==> src/rtl/conv_pkg.sv <==
// Shared types and helpers for the convolution MAC sequencer.
// Optional build macro ZERO_SKIP_EN is consumed by conv_mac_sequencer.
package conv_pkg;

    typedef enum logic [2:0] {
        StIdle,
        StSetup,
        StIssue,
        StWait,
        StNext,
        StOut,
        StFin
    } state_e;

    // Index width that stays legal for a depth of one.
    function automatic int unsigned idx_w(input int unsigned n);
        return (n > 1) ? $clog2(n) : 1;
    endfunction

    localparam int unsigned DefLx   = 4;
    localparam int unsigned DefLh   = 4;
    localparam int unsigned DefDw   = 8;
    localparam int unsigned DefPw   = 16;
    localparam int unsigned DefAccW = 18;

    localparam int unsigned XIdxW = idx_w(DefLx);
    localparam int unsigned HIdxW = idx_w(DefLh);
    localparam int unsigned YIdxW = idx_w(DefLx + DefLh - 1);

    // Sign-extend the low w bits of v to 64 bits.
    function automatic logic [63:0] sext(input logic [63:0] v, input int unsigned w);
        logic [63:0] m;
        m = ~64'd0 << w;
        return v[w-1] ? (v | m) : (v & ~m);
    endfunction

endpackage

==> src/rtl/conv_mac_sequencer_if.sv <==
// Load, multiplier and output-stream signals of the convolution MAC sequencer.
interface conv_mac_sequencer_if
    import conv_pkg::*;
#(
    parameter int unsigned LX    = DefLx,
    parameter int unsigned LH    = DefLh,
    parameter int unsigned DW    = DefDw,
    parameter int unsigned PW    = DefPw,
    parameter int unsigned ACC_W = DefAccW
);
    localparam int unsigned LdW = idx_w((LX > LH) ? LX : LH);
    localparam int unsigned YW  = idx_w(LX + LH - 1);

    logic                    load_x;
    logic                    load_h;
    logic [LdW-1:0]          load_idx;
    logic signed [DW-1:0]    load_data;
    logic                    start;
    logic                    busy;
    logic                    done;
    logic                    mul_start;
    logic signed [DW-1:0]    mul_a;
    logic signed [DW-1:0]    mul_b;
    logic                    mul_done;
    logic signed [PW-1:0]    mul_prod;
    logic signed [ACC_W-1:0] y_data;
    logic [YW-1:0]           y_idx;
    logic                    y_valid;
    logic                    y_ready;

    modport slave (
        input  load_x, load_h, load_idx, load_data, start, mul_done, mul_prod, y_ready,
        output busy, done, mul_start, mul_a, mul_b, y_data, y_idx, y_valid
    );

    modport master (
        output load_x, load_h, load_idx, load_data, start, mul_done, mul_prod, y_ready,
        input  busy, done, mul_start, mul_a, mul_b, y_data, y_idx, y_valid
    );

endinterface

==> src/rtl/conv_acc.sv <==
// Signed accumulator with synchronous clear and add-enable; wraps modulo 2^ACC_W.
module conv_acc #(
    parameter int unsigned ACC_W = 18
) (
    input  logic                    clk,
    input  logic                    rst_n,
    input  logic                    clr_i,
    input  logic                    add_i,
    input  logic signed [ACC_W-1:0] addend_i,
    output logic signed [ACC_W-1:0] acc_o
);
    logic signed [ACC_W-1:0] acc_q, acc_d;

    always_comb begin
        acc_d = acc_q;
        if (clr_i) begin
            acc_d = '0;
        end else if (add_i) begin
            acc_d = acc_q + addend_i;
        end
    end

    always_ff @(posedge clk or negedge rst_n) begin
        if (!rst_n) begin
            acc_q <= '0;
        end else begin
            acc_q <= acc_d;
        end
    end

    assign acc_o = acc_q;

endmodule

==> src/rtl/conv_mac_sequencer.sv <==
// Linear-convolution sequencer: one multiply per x/h pair, y streamed under valid/ready.
// Define ZERO_SKIP_EN to bypass the multiplier when either operand is zero.
module conv_mac_sequencer
    import conv_pkg::*;
#(
    parameter int unsigned LX    = DefLx,
    parameter int unsigned LH    = DefLh,
    parameter int unsigned DW    = DefDw,
    parameter int unsigned PW    = DefPw,
    parameter int unsigned ACC_W = DefAccW
) (
    input logic                 clk,
    input logic                 rst_n,
    conv_mac_sequencer_if.slave bus
);
    localparam int unsigned KW    = idx_w(LX);
    localparam int unsigned HW    = idx_w(LH);
    localparam int unsigned NW    = idx_w(LX + LH - 1);
    localparam int unsigned LastN = LX + LH - 2;

    state_e state_q, state_d;

    logic [NW-1:0]           n_q, n_d;
    logic [KW-1:0]           k_q, k_d;
    logic [KW-1:0]           khi_q, khi_d;
    logic signed [DW-1:0]    x_q [LX];
    logic signed [DW-1:0]    h_q [LH];
    logic [HW-1:0]           h_idx;
    logic signed [DW-1:0]    op_a, op_b;
    logic                    x_wr, h_wr, skip;
    logic                    acc_clr, acc_add;
    logic signed [ACC_W-1:0] addend, acc;
    logic                    mul_start, busy, done, y_valid;

    assign h_idx = HW'(int'(n_q) - int'(k_q));
    assign op_a  = x_q[k_q];
    assign op_b  = h_q[h_idx];

`ifdef ZERO_SKIP_EN
    assign skip = (op_a == '0) || (op_b == '0);
`else
    assign skip = 1'b0;
`endif

    always_ff @(posedge clk or negedge rst_n) begin
        if (!rst_n) begin
            state_q <= StIdle;
        end else begin
            state_q <= state_d;
        end
    end

    always_comb begin
        state_d = state_q;
        case (state_q)
            StIdle:  if (bus.start) state_d = StSetup;
            StSetup: state_d = StIssue;
            StIssue: state_d = skip ? StNext : StWait;
            StWait:  if (bus.mul_done) state_d = StNext;
            StNext:  state_d = (k_q < khi_q) ? StIssue : StOut;
            StOut: begin
                if (bus.y_ready) state_d = (int'(n_q) < int'(LastN)) ? StSetup : StFin;
            end
            StFin:   state_d = StIdle;
            default: state_d = StIdle;
        endcase
    end

    always_comb begin
        mul_start = 1'b0;
        busy      = 1'b1;
        done      = 1'b0;
        y_valid   = 1'b0;
        case (state_q)
            StIdle:  busy = 1'b0;
            StIssue: mul_start = !skip;
            StOut:   y_valid = 1'b1;
            StFin: begin
                busy = 1'b0;
                done = 1'b1;
            end
            default: ;
        endcase
    end

    // Loads only while idle; load_x wins when both strobes are high.
    always_comb begin
        x_wr = 1'b0;
        h_wr = 1'b0;
        if (state_q == StIdle) begin
            if (bus.load_x) begin
                x_wr = int'(bus.load_idx) < int'(LX);
            end else if (bus.load_h) begin
                h_wr = int'(bus.load_idx) < int'(LH);
            end
        end
    end

    always_comb begin
        n_d   = n_q;
        k_d   = k_q;
        khi_d = khi_q;
        case (state_q)
            StIdle: if (bus.start) n_d = '0;
            StSetup: begin
                k_d   = (int'(n_q) >= int'(LH) - 1) ? KW'(int'(n_q) - int'(LH) + 1) : '0;
                khi_d = (int'(n_q) < int'(LX) - 1) ? KW'(n_q) : KW'(LX - 1);
            end
            StNext: if (k_q < khi_q) k_d = k_q + KW'(1);
            StOut: begin
                if (bus.y_ready && (int'(n_q) < int'(LastN))) n_d = n_q + NW'(1);
            end
            default: ;
        endcase
    end

    always_ff @(posedge clk or negedge rst_n) begin
        if (!rst_n) begin
            n_q   <= '0;
            k_q   <= '0;
            khi_q <= '0;
            for (int i = 0; i < int'(LX); i++) x_q[i] <= '0;
            for (int i = 0; i < int'(LH); i++) h_q[i] <= '0;
        end else begin
            n_q   <= n_d;
            k_q   <= k_d;
            khi_q <= khi_d;
            if (x_wr) x_q[KW'(bus.load_idx)] <= bus.load_data;
            if (h_wr) h_q[HW'(bus.load_idx)] <= bus.load_data;
        end
    end

    assign acc_clr = (state_q == StSetup);
    assign acc_add = (state_q == StWait) && bus.mul_done;
    assign addend  = ACC_W'(sext({{(64 - PW){1'b0}}, bus.mul_prod}, PW));

    conv_acc #(
        .ACC_W(ACC_W)
    ) u_acc (
        .clk     (clk),
        .rst_n   (rst_n),
        .clr_i   (acc_clr),
        .add_i   (acc_add),
        .addend_i(addend),
        .acc_o   (acc)
    );

    assign bus.mul_start = mul_start;
    assign bus.mul_a     = op_a;
    assign bus.mul_b     = op_b;
    assign bus.busy      = busy;
    assign bus.done      = done;
    assign bus.y_valid   = y_valid;
    assign bus.y_data    = acc;
    assign bus.y_idx     = n_q;

endmodule
==> src/flat_wrapper.sv <==
// flat-port wrapper written by rule: the top's interface ports become plain ports
module conv_mac_sequencer_flat import conv_pkg::*;
#(
    parameter int unsigned LX    = DefLx,
    parameter int unsigned LH    = DefLh,
    parameter int unsigned DW    = DefDw,
    parameter int unsigned PW    = DefPw,
    parameter int unsigned ACC_W = DefAccW
)
  (clk, rst_n, bus_load_x, bus_load_h, bus_load_idx, bus_load_data, bus_start, bus_mul_done, bus_mul_prod, bus_y_ready, bus_busy, bus_done, bus_mul_start, bus_mul_a, bus_mul_b, bus_y_data, bus_y_idx, bus_y_valid);
  conv_mac_sequencer_if #(.LX(LX), .LH(LH), .DW(DW), .PW(PW), .ACC_W(ACC_W)) bus_i ();
  input logic clk;
  input logic rst_n;
  input wire logic [$bits(bus_i.load_x)-1:0] bus_load_x;
  input wire logic [$bits(bus_i.load_h)-1:0] bus_load_h;
  input wire logic [$bits(bus_i.load_idx)-1:0] bus_load_idx;
  input wire logic [$bits(bus_i.load_data)-1:0] bus_load_data;
  input wire logic [$bits(bus_i.start)-1:0] bus_start;
  input wire logic [$bits(bus_i.mul_done)-1:0] bus_mul_done;
  input wire logic [$bits(bus_i.mul_prod)-1:0] bus_mul_prod;
  input wire logic [$bits(bus_i.y_ready)-1:0] bus_y_ready;
  output wire logic [$bits(bus_i.busy)-1:0] bus_busy;
  output wire logic [$bits(bus_i.done)-1:0] bus_done;
  output wire logic [$bits(bus_i.mul_start)-1:0] bus_mul_start;
  output wire logic [$bits(bus_i.mul_a)-1:0] bus_mul_a;
  output wire logic [$bits(bus_i.mul_b)-1:0] bus_mul_b;
  output wire logic [$bits(bus_i.y_data)-1:0] bus_y_data;
  output wire logic [$bits(bus_i.y_idx)-1:0] bus_y_idx;
  output wire logic [$bits(bus_i.y_valid)-1:0] bus_y_valid;
  assign bus_i.load_x = bus_load_x;
  assign bus_i.load_h = bus_load_h;
  assign bus_i.load_idx = bus_load_idx;
  assign bus_i.load_data = bus_load_data;
  assign bus_i.start = bus_start;
  assign bus_i.mul_done = bus_mul_done;
  assign bus_i.mul_prod = bus_mul_prod;
  assign bus_i.y_ready = bus_y_ready;
  assign bus_busy = bus_i.busy;
  assign bus_done = bus_i.done;
  assign bus_mul_start = bus_i.mul_start;
  assign bus_mul_a = bus_i.mul_a;
  assign bus_mul_b = bus_i.mul_b;
  assign bus_y_data = bus_i.y_data;
  assign bus_y_idx = bus_i.y_idx;
  assign bus_y_valid = bus_i.y_valid;
  conv_mac_sequencer #(.LX(LX), .LH(LH), .DW(DW), .PW(PW), .ACC_W(ACC_W)) u_core (.clk(clk), .rst_n(rst_n), .bus(bus_i));
endmodule
==> config.mk <==
export PLATFORM = asap7
export DESIGN_NAME = conv_mac_sequencer_flat
export DESIGN_NICKNAME = d
export VERILOG_FILES = /design/src/rtl/conv_pkg.sv /design/src/rtl/conv_mac_sequencer_if.sv /design/src/rtl/conv_acc.sv /design/src/rtl/conv_mac_sequencer.sv /design/src/flat_wrapper.sv
export SDC_FILE = /design/constraint.sdc
export NUM_CORES = 1
export LEC_CHECK = 0
export BUFFER_PORTS_ARGS = -buffer_cell BUFx2_ASAP7_75t_R
export CAP_MARGIN = 20
export CORE_ASPECT_RATIO = 0.6
export CORE_MARGIN = 1
export CORE_UTILIZATION = 60
export CORNER = TC
export DETAILED_ROUTE_END_ITERATION = 6
export PLACE_DENSITY = 0.92
export RECOVER_POWER = 50
export SLEW_MARGIN = 20
export SYNTH_ARGS = -nofsm -noshare
export SYNTH_HDL_FRONTEND = slang
export SYNTH_SLANG_ARGS = --single-unit
==> constraint.sdc <==
# times in ps, capacitances in fF
create_clock -name clk -period 430 [get_ports clk]
set_input_delay 129 -clock clk [delete_from_list [all_inputs] [get_ports clk]]
set_output_delay 129 -clock clk [all_outputs]
set_load 1 [all_outputs]
# Word level (Yosys, flattened, before mapping)
# Cells that the tools add are included.
[totals]
regBits = 92
latch_bits = 0
mem_bits_rw = 0
rom_bits = 0
input_bits = 33
wordCells = 87
n_memories = 0
[op_classes]
n_addsub = 6
mul = 0
div = 0
n_lt_le_gt_ge = 8
eq_ne = 11
n_shift = 0
muxes = 35
n_bitwise = 3
n_reduce_logical = 11
[ops]
columns = ["operator", "n"]
rows = [
  ["$bwmux W32", 2],
  ["$mux W18", 3],
  ["$mux W8", 5],
  ["$bmux W8 S2", 2],
  ["$mux W3", 7],
  ["$add A18 B18 Y18", 1],
  ["$pmux W3 S6", 1],
  ["$demux W8 S2", 1],
  ["$eq A3 B3 Y1 const B", 3],
  ["$ge A3 B3 Y1 const B", 3],
  ["$mux W1", 9],
  ["$not A2 Y3", 3],
  ["$eq A3 B2 Y1 const B", 2],
  ["$mux W2", 3],
  ["$ne A2 B2 Y1 const B", 3],
  ["$pmux W3 S2", 1],
  ["$reduce_and A3 Y1", 2],
  ["$reduce_bool A2 Y1", 3],
  ["$ne A2 B1 Y1 const B", 2],
  ["$pmux W2 S2", 1],
  ["$add A3 B1 Y3 const B", 1],
  ["$eq A3 B1 Y1 const B", 1],
  ["$ge A3 B2 Y1 const B", 1],
  ["$logic_and A1 B1 Y1", 3],
  ["11 further kinds", 11],
]

# Longest topological paths before layout
# Gate-level depths: netlist (run 1).
[logic_depth]
ltp_word = 6
mapped_depth = 11
mapped_depth_nobuf = 11

# Hierarchy
# A second synthesis (run 1) with hierarchy kept.
[hier_totals]
hier_cells = 698
hier_area_um2 = 94.085
[by_module_without_submodules]
columns = ["module", "instances", "cells_each", "area_per_inst_um2"]
rows = [
  ["conv_mac_sequencer", 1, 429, 60.944],
  ["conv_acc", 1, 269, 33.140],
]

# Worst setup path before layout (run 1)
# OpenSTA, ideal clock, no wires.
[synth_timing]
path_type = "in2reg"
startpoint = "in bus_mul_prod[0]"
endpoint = "reg u_core.u_acc.acc_q[16] (netlist: u_core.u_acc.acc_o[16])"
arrival_ps = 379.2
required_time_ps = 402.1
setup_slack_ps = 22.9
stages = 10
path_cell_list = "AND2x2 FAx1 INVx1 MAJx2 AOI211x1 NOR2x1 AO221x2 OR4x1 AND4x2 OAI22x1"
[synth_via]
elab_chain_cells = 4
[synth_rtl]
columns = ["item", "line_no", "text"]
rows = [
  ["start, declared", "flat_wrapper.sv:20", "input wire logic [$bits(bus_i.mul_prod)-1:0] bus_mul_prod;"],
  ["$mux W18", "conv_pkg.sv:34", "return v[w-1] ? (v | m) : (v & ~m);"],
  ["$add A18 B18 Y18", "conv_acc.sv:19", "acc_d = acc_q + addend_i;"],
  ["$mux W18", "conv_acc.sv:18", "end else if (add_i) begin"],
  ["$mux W18", "conv_acc.sv:16", "if (clr_i) begin"],
  ["end signal, assigned", "conv_acc.sv:25", "acc_q <= '0;"],
  ["end signal, assigned", "conv_acc.sv:27", "acc_q <= acc_d;"],
  ["end, declared", "conv_acc.sv:12", "logic signed [ACC_W-1:0] acc_q, acc_d;"],
]
# Every way passes these cells. The select of a mux whose other input is x is not followed.
# A chain may end at the register's enable or synchronous reset.

# Worst setup path in the final report (run 1)
[layout_timing]
startpoint = "reg u_core.k_q[0]"
endpoint = "out bus_mul_b[1]"
[layout_via]
elab_chain_cells = 5
[layout_rtl]
columns = ["item", "line_no", "text"]
rows = [
  ["start, declared", "conv_mac_sequencer.sv:24", "logic [KW-1:0] k_q, k_d;"],
  ["start signal, assigned", "conv_mac_sequencer.sv:126", "k_q <= k_d;"],
  ["$sub A2 B2 Y2", "conv_mac_sequencer.sv:35", "assign h_idx = HW'(int'(n_q) - int'(k_q));"],
  ["$not A2 Y3 (not written as such)", "conv_mac_sequencer.sv:37", "assign op_b = h_q[h_idx];"],
  ["$bmux W8 S2", "conv_mac_sequencer.sv:37", ""],
  ["$mux W8 (not written as such) (2 in a row)", "conv_mac_sequencer.sv:37", ""],
  ["end, declared", "flat_wrapper.sv:26", "output wire logic [$bits(bus_i.mul_b)-1:0] bus_mul_b;"],
]
# Every way passes these cells. The select of a mux whose other input is x is not followed.

==> implementation parameters, run 1 <==
Parameter                              Value

Finish
  Fin nets    844
  Area added between synthesis and finish    13.9%
  Layout cell share with drive strength beyond 1    35.5%
  Fillers    725
  ANT cells    0
  Sequential Area    34.9 um2
  Area used by multi-input combinational logic    49.7 um2
  Non-filler instance count after layout    883

Pwr
  Comb power frac    61.2%
  Fraction of power consumed by the clock network    8.6%
  Internal power contribution    1.02 mW
  Switching Fraction    40.9%
  Maximum ir drop on the vdd rail    0.00561 V
  Static leakage power    71.3 nW
  Flop pwr share    30.2%
  Total power divided by cell area    16800 nW/um2
  Net Switching    0.705 mW

Global route
  Pin count of the biggest net entering global routing    51
  Via count of the first global-routing pass    6268
  Global route overflow    0
  Wire length of the first global-routing pass    3110 um
  Overall global routing resource usage    11.4%

Clock network
  Maximum root-to-sink buffer count    2
  Clock insertion delay at the later pin of the skew report    67 ps
  Number of clock sinks    92
  CTS tree    done
  CTS H-tree depth    3
  Number of buffers created by CTS    9
  Buffer type at the clock tree root    BUFx4
  Clock-pin slew on the worst setup and hold paths    31 ps

Outcome
  Run status    finished, violations left
  Violated checks    setup timing

Yosys
  Leading cell types by count after synthesis    DFFASRHQNx1 (92), AO21x1 (78), NAND2x1 (60)
  Post-Syn Area per Cell    0.139 um2
  Post-synthesis cell area    90.2 um2
  Number of warnings reported in the yosys synthesis log    1
  Cell accounting for the most synthesized area    DFFASRHQNx1
  Async set-or-reset flop fraction in the synthesized netlist    100%
  Cells after Synth    649
  #FFs+latches synth    92
  Sequential share of the synthesized area    38.7%
  Most common flop cell mapped by yosys    DFFASRHQNx1
  Dominant cells by area after synthesis    DFFASRHQNx1 (39%), AO21x1 (7.6%), NAND2x1 (5.8%)
  Most instantiated library cell after synthesis    DFFASRHQNx1
  Count of unique library cells instantiated by Yosys    47
  Area share of the leading cell type in the synthesized netlist    38.7%

STA
  Post-layout worst setup margin    -8.64 ps
  Tightest slew margin relative to the limit    22.1%
  Final-report hold violation count    0
  # setup viols final    16
  Count of pins over their slew limit    0
  Worst clock skew    6.08 ps
  Tcrit/Tclk final    102%
  Max Freq    2280 MHz
  Minimum clock period    439 ps
  Unrepaired setup endpoints after global routing    true
  Worst-Margin Slew    249 ps
  Final sum of negative setup slack    -56.1 ps
  WHS    57.5 ps

Floorplan
  Vertical extent of the die    11.5 um
  Horiz. Die Dim    17.8 um
  Die Footprint    205 um2
  Boundary pin count    74
  Initial Utilization    62.3%
  Row count    34
  Placeable core area    145 um2

Routing
  WL M4    297 um
  Wirelength, routed    1930 um
  Initial DRT Pass Iterations    4
  Post-detailed-route count of antenna-violating nets    0
  Top sig layer    M5
  Initial DRC count    162
  Per-cell via count in the routed design    7.67
  Via total after detailed routing    6776
  Wire length the detailed router placed on M2    672 um
  Average wire length per cell after detail routing    2.18 um
  Remaining DRCs    0
  Total M3 wirelength after detailed routing    899 um

Critical path
  CP cell instances    INVx1 > NAND2x1 > XNOR2x2 > BUFx6f > AOI211x1 > AO21x1 > BUFx3
  Crit. End Element    output pin
  Arrival time of the worst setup path    310 ps
  Crit path max fanout    7
  Required time at the endpoint of the critical path    301 ps
  Max stage delay cell, worst path    DFFASRHQNx1
  Crit start category    register
  Type of the setup path with the least slack    register to output pin
  Biggest cell delay along the critical path    79 ps

Place
  Number of input and output port buffers inserted    73
  Detailed placement HPWL    1440 um
  Last weighted congestion value of the routability-driven placer    0.563
  Number of placed instances with taps included    856

Worst hold path
  Class of the tightest hold or removal check    register to register

Run
  Number of max-cap violations    0
## state kept, by name, indices dropped and copies added (netlist names)
| signal | count |
|---|---|
| u_core.u_acc.acc_o | 18 |
| u_core.khi_q | 2 |
| u_core.x_q | 32 |
| u_core.h_q | 32 |
| u_core.k_q | 2 |
| u_core.bus.y_idx | 3 |
| u_core.state_q | 3 |
## per-layer routing
metal  track usage [%]  up-vias
M4                2.81       67
M7                   0        -
M2                29.1     3663
M5                2.42        0
M1                   -     2452
M6                   0        0
M3                21.9      594
## final cells by class
class | instances | area share [%]
Tie cell | 92 | 3.92
Timing Repair Buffer | 97 | 7.43
Multi-Input combinational cell | 470 | 48.4
Tap cell | 68 | 1.93
Inverter | 48 | 2.33
Clock buffer | 10 | 1.09
Sequential cell | 92 | 34.0
Clock inverter | 6 | 0.923
## timing repair
item,in CTS,in global routing
endpoints found under the setup margin,17,15
setup buffers,4,8
pin swaps,4,3
hold buffers,0,0
resized for setup,9,1
## power by group through the flow
stage                     sequential (mW)  clock [mW]  combinational (mW)
after floorplan                     0.506           0               0.817
after global placement              0.528           0               0.959
after detailed placement            0.533           0               0.977
after CTS                           0.521       0.149                1.03
after global routing                0.528       0.156                1.11
final                               0.521       0.148                1.06
## worst paths after layout
kind                                  startpoint                     end  slack, ps  cells past startpoint
max                                u_core.k_q[0]            bus_mul_b[1]         -9                      7
min                              u_core.khi_q[0]         u_core.khi_q[0]         57                      1
max reg2reg                u_core.u_acc.acc_o[0]  u_core.u_acc.acc_o[16]         45                     11
min reg2reg                      u_core.khi_q[0]         u_core.khi_q[0]         57                      1
max in group asynchronous                  rst_n          u_core.x_q[14]        167                      2
min in group asynchronous                  rst_n   u_core.u_acc.acc_o[9]         93                      1
## worst max-delay path: cells and delay by family (launching register included)
family | cells | cell delay, ps
flops | 1 | 79
buf+inv | 3 | 65
xor+xnor | 1 | 45
compound gates | 2 | 37
simple gates | 1 | 16
## metrics by stage
step / util, % / setup slack (ps) / instance area [um2] / power, mW
2_1_floorplan: - / 22.9 / 94.2 / 1.32
3_3_place_gp: 68.8 / 5.64 / 99.6 / 1.49
5_1_grt: 70.9 / -21.8 / 103 / 1.79
4_1_cts: 70.6 / -11.9 / 102 / 1.70
6_report: 70.9 / -8.64 / 103 / 1.72
3_5_place_dp: 68.8 / -0.546 / 99.6 / 1.51
## cells in the final DEF (no fill, tap or decap), types with 8 or more instances in the layout
cell type,n
AND2x2,36
AND3x1,20
AO21x1,78
AO22x1,8
AOI211x1,14
AOI21x1,15
BUFx2,67
BUFx3,28
BUFx4,9
DFFASRHQNx1,92
INVx1,33
INVx2,12
NAND2x1,60
NOR2x1,41
OA211x2,17
OA21x2,51
OAI21x1,25
OR2x2,13
OR3x1,19
TIEHIx1,92
XNOR2x2,25
## cell families after synthesis
| logic type | synth area share, % |
|---|---|
| xor+xnor | 5.77 |
| buf+inv | 6.16 |
| simple gates | 20.2 |
| compound gates | 27.8 |
| other cells | 0.0485 |
| fa+ha+maj | 1.41 |
| flops | 38.7 |
(Power assumes the default switching activity.)
==> inputs of run 2 (changes only) <==
--- a/config.mk
+++ b/config.mk
@@ -5,6 +5,7 @@
 export SDC_FILE = /design/constraint.sdc
 export NUM_CORES = 1
 export LEC_CHECK = 0
+export ABC_CLOCK_PERIOD_IN_PS = 430
 export BUFFER_PORTS_ARGS = -buffer_cell BUFx2_ASAP7_75t_R
 export CAP_MARGIN = 20
 export CORE_ASPECT_RATIO = 0.6
@@ -13,7 +14,8 @@
 export CORNER = TC
 export DETAILED_ROUTE_END_ITERATION = 6
 export PLACE_DENSITY = 0.92
-export RECOVER_POWER = 50
+export RECOVER_POWER = 100
+export SETUP_SLACK_MARGIN = 20.0
 export SLEW_MARGIN = 20
 export SYNTH_ARGS = -nofsm -noshare
 export SYNTH_HDL_FRONTEND = slang
==> implementation parameters, run 2 (synthesis gave the netlist of run 1 again) <==
Parameter                              Value

Finish
  Commonest cells after routing, fill and taps aside    DFFASRHQNx1 (92), TIEHIx1 (92), AO21x1 (78), NAND2x1 (60), BUFx2 (60)
  Layout cell share with drive strength beyond 1    36.2% (+0.78 points)
  Final Core Density    71.9% (+0.93 points)
  ANT cells    0 (unchanged)
  Non-filler instance count after layout    893 (+1.1%)
  Area added between synthesis and finish    15.3%
  Final instance area    104 um2 (+1.3%)
  Fin nets    854 (+1.2%)

STA
  Post-layout worst setup margin    -12.0 ps (-3.35 ps)
  Unrepaired setup endpoints after global routing    true
  WHS    56.9 ps (-0.529 ps)
  Tcrit/Tclk final    103% (+0.78 points)
  Tightest slew margin relative to the limit    23.1% (+1.0 points)
  Final sum of negative setup slack    -113 ps (-56.4 ps)
  Count of pins over their slew limit    0 (unchanged)
  Minimum clock period    442 ps (+3.35 ps)
  # setup viols final    16 (unchanged)
  Worst clock skew    7.23 ps (+1.15 ps)
  Max Freq    2260 MHz (-0.76%)
  Final-report hold violation count    0 (unchanged)
  Worst-Margin Slew    246 ps (-3.24 ps)

Floorplan
  Row count    34 (unchanged)
  Placeable core area    145 um2 (unchanged)
  Boundary pin count    74 (unchanged)
  Horiz. Die Dim    17.8 um (unchanged)
  Die Footprint    205 um2 (unchanged)
  Initial Utilization    62.3% (unchanged)
  Vertical extent of the die    11.5 um (unchanged)

Critical path
  Max stage delay cell, worst path    DFFASRHQNx1
  Required time at the endpoint of the critical path    301 ps (about the same)
  Register-to-register setup slack    43 ps (-2 ps)
  CP cell instances    INVx1 > NAND2x1 > XNOR2x2 > BUFx6f > AOI211x1 > AO21x1 > BUFx3
  Crit. End Element    output pin
  Crit start category    register
  Type of the setup path with the least slack    register to output pin
  Biggest cell delay along the critical path    81 ps (+2 ps)
  Crit path max fanout    7 (unchanged)
  Arrival time of the worst setup path    313 ps (+3 ps)

Global route
  Overall global routing resource usage    11.7% (+0.24 points)
  Pin count of the biggest net entering global routing    51 (unchanged)
  Wire length of the first global-routing pass    3170 um (+2.0%)
  Global route overflow    0 (unchanged)
  Via count of the first global-routing pass    6382 (+1.8%)

Pwr
  Post-layout power    1.77 mW (+2.4%)
  Total power divided by cell area    17000 nW/um2 (+1.1%)
  Maximum ir drop on the vdd rail    0.00582 V (+3.8%)
  Static leakage power    73.3 nW (+2.8%)

Routing
  Initial DRC count    191 (+18%)
  Remaining DRCs    0 (unchanged)
  Per-cell via count in the routed design    7.64 (-0.42%)
  Average wire length per cell after detail routing    2.20 um (+0.93%)
  Initial DRT Pass Iterations    4 (unchanged)
  Wirelength, routed    1970 um (+2.1%)
  Via total after detailed routing    6824 (+0.71%)
  Post-detailed-route count of antenna-violating nets    0 (unchanged)

Place
  Number of input and output port buffers inserted    73 (unchanged)
  Pre-CTS WS    -0.546 ps (unchanged)
  Number of placed instances with taps included    856 (unchanged)
  Instance area at placement    99.6 um2 (unchanged)
  Last weighted congestion value of the routability-driven placer    0.563 (unchanged)
  Detailed placement HPWL    1440 um (unchanged)

Outcome
  Violated checks    setup timing
  Run status    finished, violations left

Clock network
  Buffer type at the clock tree root    BUFx4
  Clock-pin slew on the worst setup and hold paths    31 ps (about the same)
  CTS tree    done
  Number of clock sinks    92 (unchanged)
  Number of buffers created by CTS    9 (unchanged)
  CTS H-tree depth    3 (unchanged)
  Hold_buf cts    0 (unchanged)
  Maximum root-to-sink buffer count    2 (unchanged)
  Clock insertion delay at the later pin of the skew report    68 ps (about the same)

Run
  Number of max-cap violations    0 (unchanged)

Worst hold path
  Class of the tightest hold or removal check    register to register
## run 2: per-layer routing
layer	track usage, %	wire length (um)
M3	22.5	926
M2	29.3	678
M5	2.46	57
M7	0	0
M6	0	0
M4	3.19	301
## run 2: power by group
part / internal, mW / switching, mW / total [mW]
sequential: 0.408 / 0.107 / 0.515
clock: 0.0551 / 0.0927 / 0.148
combinational: 0.585 / 0.518 / 1.10
## run 2: critical path, delay by kind of cell (launching register included)
family	cells	cell delay [ps]
simple gates	1	17
compound gates	2	36
buf+inv	3	66
flops	1	81
xor+xnor	1	45
## run 2: path summary, 6_finish.rpt
path                                  startpoint  cells past startpoint                      to
max                                u_core.k_q[0]                      7            bus_mul_b[1]
min                              u_core.khi_q[0]                      1         u_core.khi_q[0]
max reg2reg                u_core.u_acc.acc_o[0]                     11  u_core.u_acc.acc_o[10]
min reg2reg                      u_core.khi_q[0]                      1         u_core.khi_q[0]
max in group asynchronous                  rst_n                      2          u_core.x_q[14]
min in group asynchronous                  rst_n                      1   u_core.u_acc.acc_o[9]
## run 2: cell type report
type                            instances  area [um2]
Clock buffer                           10        1.12
Clock inverter                          6       0.948
Fill cell                             726        40.7
Inverter                               48        2.39
Multi-Input combinational cell        471        49.9
Sequential cell                        92        34.9
Tap cell                               68        1.98
Tie cell                               92        4.02
Timing Repair Buffer                  106        8.81
## run 2: timing repair
action | in CTS | in global routing
pin swaps | 26 | 6
setup endpoints to repair | 18 | 18
gates resized for setup | 24 | 2
gates cloned | 2 | 0
endpoints found under the hold margin | 0 | 0
setup buffers | 14 | 5
